`src/rtl/adder_pkg.sv`:
```
// Shared constants, FSM encoding and slice-count helper for the
// sequential 64-bit add/subtract unit.
package adder_pkg;

  localparam int SLICE_W   = 16;
  localparam int WIDTH_DEF = 64;

  function automatic int nslice(input int w);
    return w / SLICE_W;
  endfunction

  localparam int NSLICE = nslice(WIDTH_DEF);

  typedef enum logic [1:0] {
    IDLE = 2'd0,
    RUN  = 2'd1,
    DONE = 2'd2
  } state_t;

endpackage

```
`src/rtl/Adder16bit.sv`:
```
// 16-bit ripple slice: Sum/Co = A + B + Ci.
// Ports: A, B (16b), Ci -> Sum (16b), Co.
module Adder16bit (
  input  logic [15:0] A,
  input  logic [15:0] B,
  input  logic        Ci,
  output logic [15:0] Sum,
  output logic        Co
);

  assign {Co, Sum} = {1'b0, A} + {1'b0, B} + {16'b0, Ci};

endmodule

```
`src/rtl/adder64_seq_ctrl.sv`:
```
// WIDTH-bit add/sub run over one shared Adder16bit, one slice per cycle.
// Ports: clk, rst_n, in_valid/in_ready + A/B/Ci/Sub,
//        out_valid/out_ready + Sum/Co/Ovf, busy.
module adder64_seq_ctrl
  import adder_pkg::*;
#(
  parameter int WIDTH = WIDTH_DEF
) (
  input  logic             clk,
  input  logic             rst_n,
  input  logic             in_valid,
  output logic             in_ready,
  input  logic [WIDTH-1:0] A,
  input  logic [WIDTH-1:0] B,
  input  logic             Ci,
  input  logic             Sub,
  output logic             out_valid,
  input  logic             out_ready,
  output logic [WIDTH-1:0] Sum,
  output logic             Co,
  output logic             Ovf,
  output logic             busy
);

  localparam int NS = nslice(WIDTH);
  localparam int IW = (NS > 1) ? $clog2(NS) : 1;
  localparam logic [IW-1:0] LAST = IW'(NS - 1);

  state_t           state_q, state_d;
  logic [WIDTH-1:0] a_q, a_d;
  logic [WIDTH-1:0] b_q, b_d;
  logic             c_q, c_d;
  logic [IW-1:0]    idx_q, idx_d;
  logic [WIDTH-1:0] sum_q, sum_d;
  logic             co_q, co_d;
  logic             ovf_q, ovf_d;

  logic [SLICE_W-1:0] s_a, s_b, s_sum;
  logic               s_co;
  logic               accept;

  assign s_a = a_q[idx_q*SLICE_W +: SLICE_W];
  assign s_b = b_q[idx_q*SLICE_W +: SLICE_W];

  Adder16bit u_slice (
    .A   (s_a),
    .B   (s_b),
    .Ci  (c_q),
    .Sum (s_sum),
    .Co  (s_co)
  );

  // DONE forwards out_ready so a new op can start on handoff
  assign in_ready  = (state_q == IDLE) ||
                     ((state_q == DONE) && out_ready);
  assign out_valid = (state_q == DONE);
  assign busy      = (state_q == RUN);
  assign accept    = in_valid && in_ready;
  assign Sum       = sum_q;
  assign Co        = co_q;
  assign Ovf       = ovf_q;

  always_comb begin
    state_d = state_q;
    a_d     = a_q;
    b_d     = b_q;
    c_d     = c_q;
    idx_d   = idx_q;
    sum_d   = sum_q;
    co_d    = co_q;
    ovf_d   = ovf_q;
    unique case (state_q)
      IDLE, DONE: begin
        if (accept) begin
          a_d     = A;
          b_d     = Sub ? ~B : B;
          c_d     = Ci;
          idx_d   = '0;
          state_d = RUN;
        end else if (state_q == DONE && out_ready) begin
          state_d = IDLE;
        end
      end
      RUN: begin
        sum_d[idx_q*SLICE_W +: SLICE_W] = s_sum;
        c_d   = s_co;
        idx_d = idx_q + 1'b1;
        if (idx_q == LAST) begin
          state_d = DONE;
          co_d    = s_co;
          ovf_d   = (a_q[WIDTH-1] == b_q[WIDTH-1]) &&
                    (s_sum[SLICE_W-1] != a_q[WIDTH-1]);
        end
      end
      default: state_d = IDLE;
    endcase
  end

  always_ff @(posedge clk or negedge rst_n) begin
    if (!rst_n) begin
      state_q <= IDLE;
      a_q     <= '0;
      b_q     <= '0;
      c_q     <= 1'b0;
      idx_q   <= '0;
      sum_q   <= '0;
      co_q    <= 1'b0;
      ovf_q   <= 1'b0;
    end else begin
      state_q <= state_d;
      a_q     <= a_d;
      b_q     <= b_d;
      c_q     <= c_d;
      idx_q   <= idx_d;
      sum_q   <= sum_d;
      co_q    <= co_d;
      ovf_q   <= ovf_d;
    end
  end

endmodule

```
`config.mk`:
```
export PLATFORM = ihp-sg13g2
export DESIGN_NAME = adder64_seq_ctrl
export DESIGN_NICKNAME = d
export VERILOG_FILES = /design/src/rtl/adder_pkg.sv /design/src/rtl/Adder16bit.sv /design/src/rtl/adder64_seq_ctrl.sv
export SDC_FILE = /design/constraint.sdc
export NUM_CORES = 1
export LEC_CHECK = 0
export BUFFER_PORTS_ARGS = -buffer_cell sg13g2_buf_4
export CORE_MARGIN = 25
export CORE_UTILIZATION = 55
export CTS_CLUSTER_SIZE = 5
export DETAILED_ROUTE_END_ITERATION = 10
export PLACE_DENSITY = 0.81
export SYNTH_ARGS = -nofsm -noshare
export SYNTH_HDL_FRONTEND = slang
export SYNTH_SLANG_ARGS = --single-unit
```
`constraint.sdc`:
```
create_clock -name clk -period 4.9 [get_ports clk]
set_clock_uncertainty 0.1 [all_clocks]
set_input_delay 0.735 -clock clk [delete_from_list [all_inputs] [get_ports clk]]
set_output_delay 0.735 -clock clk [all_outputs]
set_load 0.02 [all_outputs]
```
==> impl_metrics.csv, run 1 <==
group,metric,value,unit
critical_path,crit_type,"reg -> reg",
sta,worstMarginPinSlew,0.426,ns
critical_path,worst-path-max-fanout,8,
logic_synthesis,yosys_warnings,1,
global_routing,grt_max_degree,17,
logic_synthesis,syn_avg_cell_area,21.5,sq um
route,vias,6896,
logic_synthesis,netlist_instances,801,
clock_tree,clockRootBuffer,"buf_8",
sta,rsz0062_at_grt,"false",
sta,fin_tns_setup,0,ns
logic_synthesis,syn_nets,935,
final_layout,final_nets,1229,
floorplan,nWellTaps,0,
final_layout,drive_above_1_share,23.3,%
sta,drv_fanout,1,
sta,period_needed,2.87,ns
floorplan,dieArea,51500,sq um
sta,max_freq,349,MHz
clock_tree,clockBufferDepth,3,
place,io_buffers,202,
clock_tree,cts_inserted_buffers,49,
critical_path,end_kind,"flip-flop",
route,ant_nets,0,
route,firstDrtPassIters,4,
floorplan,start_util,56.1,%
logic_synthesis,ys_ff_latch,199,
floorplan,die_w,227,microns
sta,drv_slew,0,
clock_tree,clk_pin_slew_worst_paths,0.03,ns
final_layout,nFillCells,1238,
final_layout,area_delta_synth_final,26.7,%
clock_tree,cts-resized-gates,0,
floorplan,ioPinCount,203,
global_routing,grt_pass1_vias,7397,
floorplan,core,30600,sq um
global_routing,grt_overflow,0,
sta,finalSetupViolCount,0,
logic_synthesis,synth_comb_area_leader,"multiplexers",
logic_synthesis,netlist-cell-type-count,29,
floorplan,rows,46,
logic_synthesis,synth-simple-area-share,8.56,%
clock_tree,ctsHoldBuffers,0,
clock_tree,tritoncts,"done",
critical_path,timing.critical_path.arrival,3.01,ns
route,drc,0,
logic_synthesis,ys_seq_area_share,56.7,%
global_routing,antenna_found_initial,0,
clock_tree,htree_levels,5,
status,status,"finished with violations",
route,wirelength,37400,microns
logic_synthesis,synth-xor-area-share,8.10,%
critical_path,startpoint_type,"flip-flop",
route,wl_per_cell,34.0,microns
logic_synthesis,synth_compound_area_share,7.98,%
place,gp_congestion,0.572,
sta,slew_headroom,83.0,%
floorplan,dieHeight,227,microns
critical_path,cp_data_required_time,5.04,ns
logic_synthesis,syn-cell-area,17200,sq um
final_layout,final_common_cell,"buf_4",
route,drtIter0Drc,288,
clock_tree,postCtsSetupBuffers,0,
clock_tree,cts.sinks,199,
status,violations,"fanout limit",
global_routing,grt_first_pass_wirelength,55700,microns
final_layout,diodes,0,
run,maxCapViolCount,0,
clock_tree,clk-insertion-delay-late,0.38,ns
hold_path,hold_class,"reg -> reg",
sta,post-route-period-util,58.6,%
sta,hold_viol,0,
route,viasPerCell,6.27,
place,hpwl,29400,microns
global_routing,track_usage,9.67,%
logic_synthesis,synth.area.mux_share,15.1,%
final_layout,final_cell_mix,"202 x buf_4, 199 x dfrbpq_1, 135 x nand2_1, 126 x o21ai_1, 95 x buf_1",
==> registers in the layout, summed over array words and instances (netlist names) <==
name     cells
state_q      2
b_q         64
c_q          1
Sum         64
Ovf          1
Co           1
a_q         64
idx_q        2
==> final timing paths <==
| path | from | endpoint | slack, ns | depth (start not counted) |
|---|---|---|---|---|
| worst max register to register | idx_q[0] | Sum[46] | 2.03 | 12 |
| worst min-delay path | b_q[6] | b_q[6] | 0.18 | 2 |
| min in group asynchronous | rst_n | b_q[21] | 0.47 | 1 |
| worst max-delay path | idx_q[0] | Sum[46] | 2.03 | 12 |
| worst min register to register | b_q[6] | b_q[6] | 0.18 | 2 |
| max in group asynchronous | rst_n | a_q[45] | 2.96 | 6 |
==> stage by stage <==
step	setup WS (ns)	util, %	area (sq um)	hold WS, ns	std cells
final	2.03	71.1	21800	0.183	1100
after global routing	1.88	71.1	21800	0.195	1100
after CTS	2.06	71.1	21800	0.185	1100
after detailed placement	2.06	66.1	20300	0.177	1044
after global placement	2.17	66.1	20300	0.171	1044
after floorplan	2.83	-	17200	0.162	801
==> synthesized netlist by cell type <==
| master | count | area (sq um) |
|---|---|---|
| mux4_1 | 32 | 1220 |
| nand4_1 | 6 | 65.3 |
| nor2_1 | 18 | 131 |
| and4_1 | 1 | 14.5 |
| mux2_1 | 76 | 1380 |
| dfrbpq_1 | 199 | 9750 |
| a21o_2 | 2 | 29.0 |
| xnor2_1 | 91 | 1320 |
| a21oi_2 | 2 | 29.0 |
| xor2_1 | 5 | 72.6 |
| a22oi_1 | 6 | 65.1 |
| buf_2 | 2 | 18.1 |
| buf_1 | 45 | 327 |
| or2_1 | 6 | 54.4 |
| nand3b_1 | 1 | 12.7 |
| inv_1 | 8 | 43.5 |
| or3_1 | 2 | 25.4 |
| nor3_1 | 3 | 27.2 |
| nand2_1 | 135 | 980 |
| and2_1 | 6 | 54.4 |
| a21o_1 | 2 | 25.4 |
| nor3_2 | 1 | 16.3 |
| nor2b_1 | 2 | 18.1 |
| buf_4 | 3 | 43.5 |
| nand3_1 | 2 | 18.1 |
| a21oi_1 | 9 | 81.6 |
| buf_16 | 4 | 181 |
| o21ai_1 | 126 | 1140 |
| nand2b_1 | 6 | 54.4 |
==> cells by family after synthesis <==
group / count (synthesis)
simple gates: 189
flops: 199
compound gates: 147
buf+inv: 62
xor+xnor: 96
mux: 108
==> critical path, stage by stage, from the launching register on <==
cell and delay (ns):
dfrbpq_1 0.32, buf_1 0.37, buf_1 0.34, mux4_1 0.37
a22oi_1 0.14, nand2b_1 0.08, a21o_2 0.15, a21o_1 0.14
nand4_1 0.08, nand4_1 0.20, o21ai_1 0.16, xnor2_1 0.18
o21ai_1 0.11
==> metal layers <==
metal / vias to the layer above / track usage (%) / wire length (microns)
Metal5: - / 0 / 14
Metal4: 2 / 0.315 / 1310
Metal3: 147 / 16.5 / 17800
Metal2: 3203 / 22.4 / 18300
Metal1: 3544 / - / -
==> final cells by class <==
cell class	count	area [sq um]	share of cell area [%]
timing repair buffer	297	3620	16.6
multi-input combinational	540	6840	31.4
sequential	199	9750	44.7
inverter	8	43.5	0.200
clock inverter	7	38.1	0.175
clock buffer	49	1500	6.90
Power of run 1 is not shown: default switching activity piles up to over one toggle a cycle in this logic, so the estimate is an artifact.
==> run 2: changes to the inputs <==
--- a/config.mk
+++ b/config.mk
@@ -7,10 +7,10 @@
 export LEC_CHECK = 0
 export BUFFER_PORTS_ARGS = -buffer_cell sg13g2_buf_4
 export CORE_MARGIN = 25
-export CORE_UTILIZATION = 55
+export CORE_UTILIZATION = 50
 export CTS_CLUSTER_SIZE = 5
 export DETAILED_ROUTE_END_ITERATION = 10
-export PLACE_DENSITY = 0.81
+export PLACE_DENSITY = 0.78
 export SYNTH_ARGS = -nofsm -noshare
 export SYNTH_HDL_FRONTEND = slang
 export SYNTH_SLANG_ARGS = --single-unit
==> constraint.sdc (replaced) <==
create_clock -name clk -period 2.6 [get_ports clk]
set_clock_uncertainty 0.1 [all_clocks]
set_input_delay 0.39 -clock clk [delete_from_list [all_inputs] [get_ports clk]]
set_output_delay 0.39 -clock clk [all_outputs]
set_load 0.02 [all_outputs]
==> run 2 against run 1 <==
  * The flow still finishes with violations (fanout limit)
  * Sequential cell count unchanged
  * Via count is 0.88% lower
  * Cell area is 0.76% higher
  * Non-clock buffer count increased by 11
  * Worst hold slack got worse by 0.076 ns
  * Highest routed layer unchanged
==> impl_metrics.csv, run 2 (synthesis results as in run 1) <==
group,metric,value,unit
global_routing,grt_first_pass_wirelength,55400,microns
global_routing,track_usage,8.97,%
route,wirelength,37800,microns
hold_path,min-delay-start,"A[53]",
route,wl_per_cell,34.0,microns
place,hpwl,30800,microns
global_routing,antenna_found_initial,0,
clock_tree,ctsHoldBuffers,0,
floorplan,dieHeight,235,microns
critical_path,slowest_stage,"dfrbpq_1",
floorplan,die_w,235,microns
sta,fin_tns_setup,0,ns
critical_path,crit_type,"reg -> reg",
place,gp_congestion,0.577,
critical_path,end_kind,"flip-flop",
clock_tree,clk_pin_slew_worst_paths,0.03,ns
critical_path,critPathTopFamily,"simple AND/OR/NAND/NOR gates",
critical_path,worst-path-stages,10,
final_layout,final_cell_mix,"204 x buf_4, 198 x dfrbpq_1, 135 x nand2_1, 126 x o21ai_1, 91 x xnor2_1",
sta,drv_slew,0,
route,firstDrtPassIters,5,
critical_path,critical-path-max-stage-delay,0.34,ns
clock_tree,tritoncts,"done",
clock_tree,htree_levels,5,
floorplan,core,33500,sq um
route,drc,0,
floorplan,ioPinCount,203,
sta,finalSetupViolCount,0,
sta,post-route-period-util,94.5,%
global_routing,grt_max_degree,17,
final_layout,final_nets,1240,
route,vias,6835,
floorplan,dieArea,55400,sq um
run,maxCapViolCount,0,
critical_path,crit_buf_inv,1,
global_routing,grt_overflow,0,
clock_tree,cts.sinks,199,
final_layout,drive_above_1_share,24.6,%
floorplan,nWellTaps,0,
floorplan,rows,48,
critical_path,r2r_slack,0.14,ns
critical_path,startpoint_type,"flip-flop",
final_layout,final_common_cell,"buf_4",
global_routing,grt_pass1_vias,7510,
sta,period_needed,2.46,ns
critical_path,reg2reg_to,"Sum[63]",
hold_path,hold_end,"a_q[53]",
critical_path,timing.critical_path.arrival,2.61,ns
final_layout,design_area,22000,sq um
route,viasPerCell,6.15,
status,violations,"fanout limit",
route,drtIter0Drc,291,
hold_path,hold_class,"in -> reg",
sta,max_freq,407,MHz
critical_path,worstReg2RegStart,"idx_q[1]",
status,status,"finished with violations",
place,io_buffers,202,
sta,hold_viol,0,
clock_tree,cts_inserted_buffers,49,
sta,worstMarginPinSlew,0.371,ns
final_layout,finalNonFillerCells,1111,
place,dpl_cell_area,20400,sq um
clock_tree,clockBufferDepth,3,
critical_path,cp_data_required_time,2.75,ns
critical_path,crit_chain,"buf_1 -> mux4_1 -> xnor2_1 -> nor3_1 -> a21o_2 -> nand4_1 -> nand4_1 -> and4_1 -> xnor2_1 -> o21ai_1",
place,placed_cells,1055,
critical_path,worst-path-max-fanout,8,
critical_path,reg2reg_depth,10,
floorplan,start_util,51.3,%
final_layout,diodes,0,
sta,slew_headroom,85.2,%
hold_path,hold_depth,2,
sta,rsz0062_at_grt,"false",
clock_tree,clockRootBuffer,"buf_8",
final_layout,area_delta_synth_final,27.7,%
route,ant_nets,0,
sta,drv_fanout,1,
clock_tree,clk-insertion-delay-late,0.37,ns
==> run 2: cell types whose count changed in the layout (fill, tap and decap cells not counted) <==
cell,before,now
dfrbpq_1,199,198
buf_4,202,204
dfrbpq_2,0,1
buf_2,0,11
buf_1,95,90
buf_8,33,36
==> run 2: how the worst max path moves through the flow <==
| stage | slack [ns] | start | endpoint |
|---|---|---|---|
| 3_3_place_gp | 0.29 | idx_q[0] | Sum[57] |
| 3_5_place_dp | 0.14 | idx_q[0] | Sum[63] |
| 5_1_grt | 0.0009 | idx_q[1] | Sum[63] |
| 4_1_cts | 0.13 | idx_q[0] | Sum[63] |
| 2_1_floorplan | 0.68 | idx_q[0] | Sum[14] |
| 6_report | 0.14 | idx_q[1] | Sum[63] |
==> run 2: worst reg2reg max path, delay by kind of cell (launching register included) <==
kind            cells  stage delay, ns
compound gates      2            0.27
xor+xnor            2            0.37
buf+inv             1            0.28
flops               1            0.34
mux                 1            0.25
simple gates        4            0.73
==> run 2: what timing repair did <==
item,4_1_cts,5_1_grt
endpoints found under the setup margin,0,4
setup buffers,0,0
resized for setup,0,1
==> run 2: metal layers <==
metal   GRT usage (%)  wire length [microns]  vias up
Metal1              -                      -     3573
Metal2           20.7                  18700     3150
Metal3           15.6                  18200      110
Metal4         0.0633                    956        2
Metal5              0                      9        -
==> run 2: final cells by class <==
cell class	instances	area, sq um
clock inverter	7	38.1
multi-input combinational	540	6840
sequential	199	9750
clock buffer	49	1500
timing repair buffer	308	3780
inverter	8	43.5
fill	1513	11600
==> run 2: through the flow <==
stage,worst slack [ns],hold WS (ns),util (%)
CTS,0.132,0.0834,65.5
detailed placement,0.139,0.176,60.9
global route,0.000894,0.0749,65.5
floorplan,0.677,0.162,-
global placement,0.294,0.172,60.9
finish,0.142,0.107,65.5
Power of run 2 is left out for the same reason.
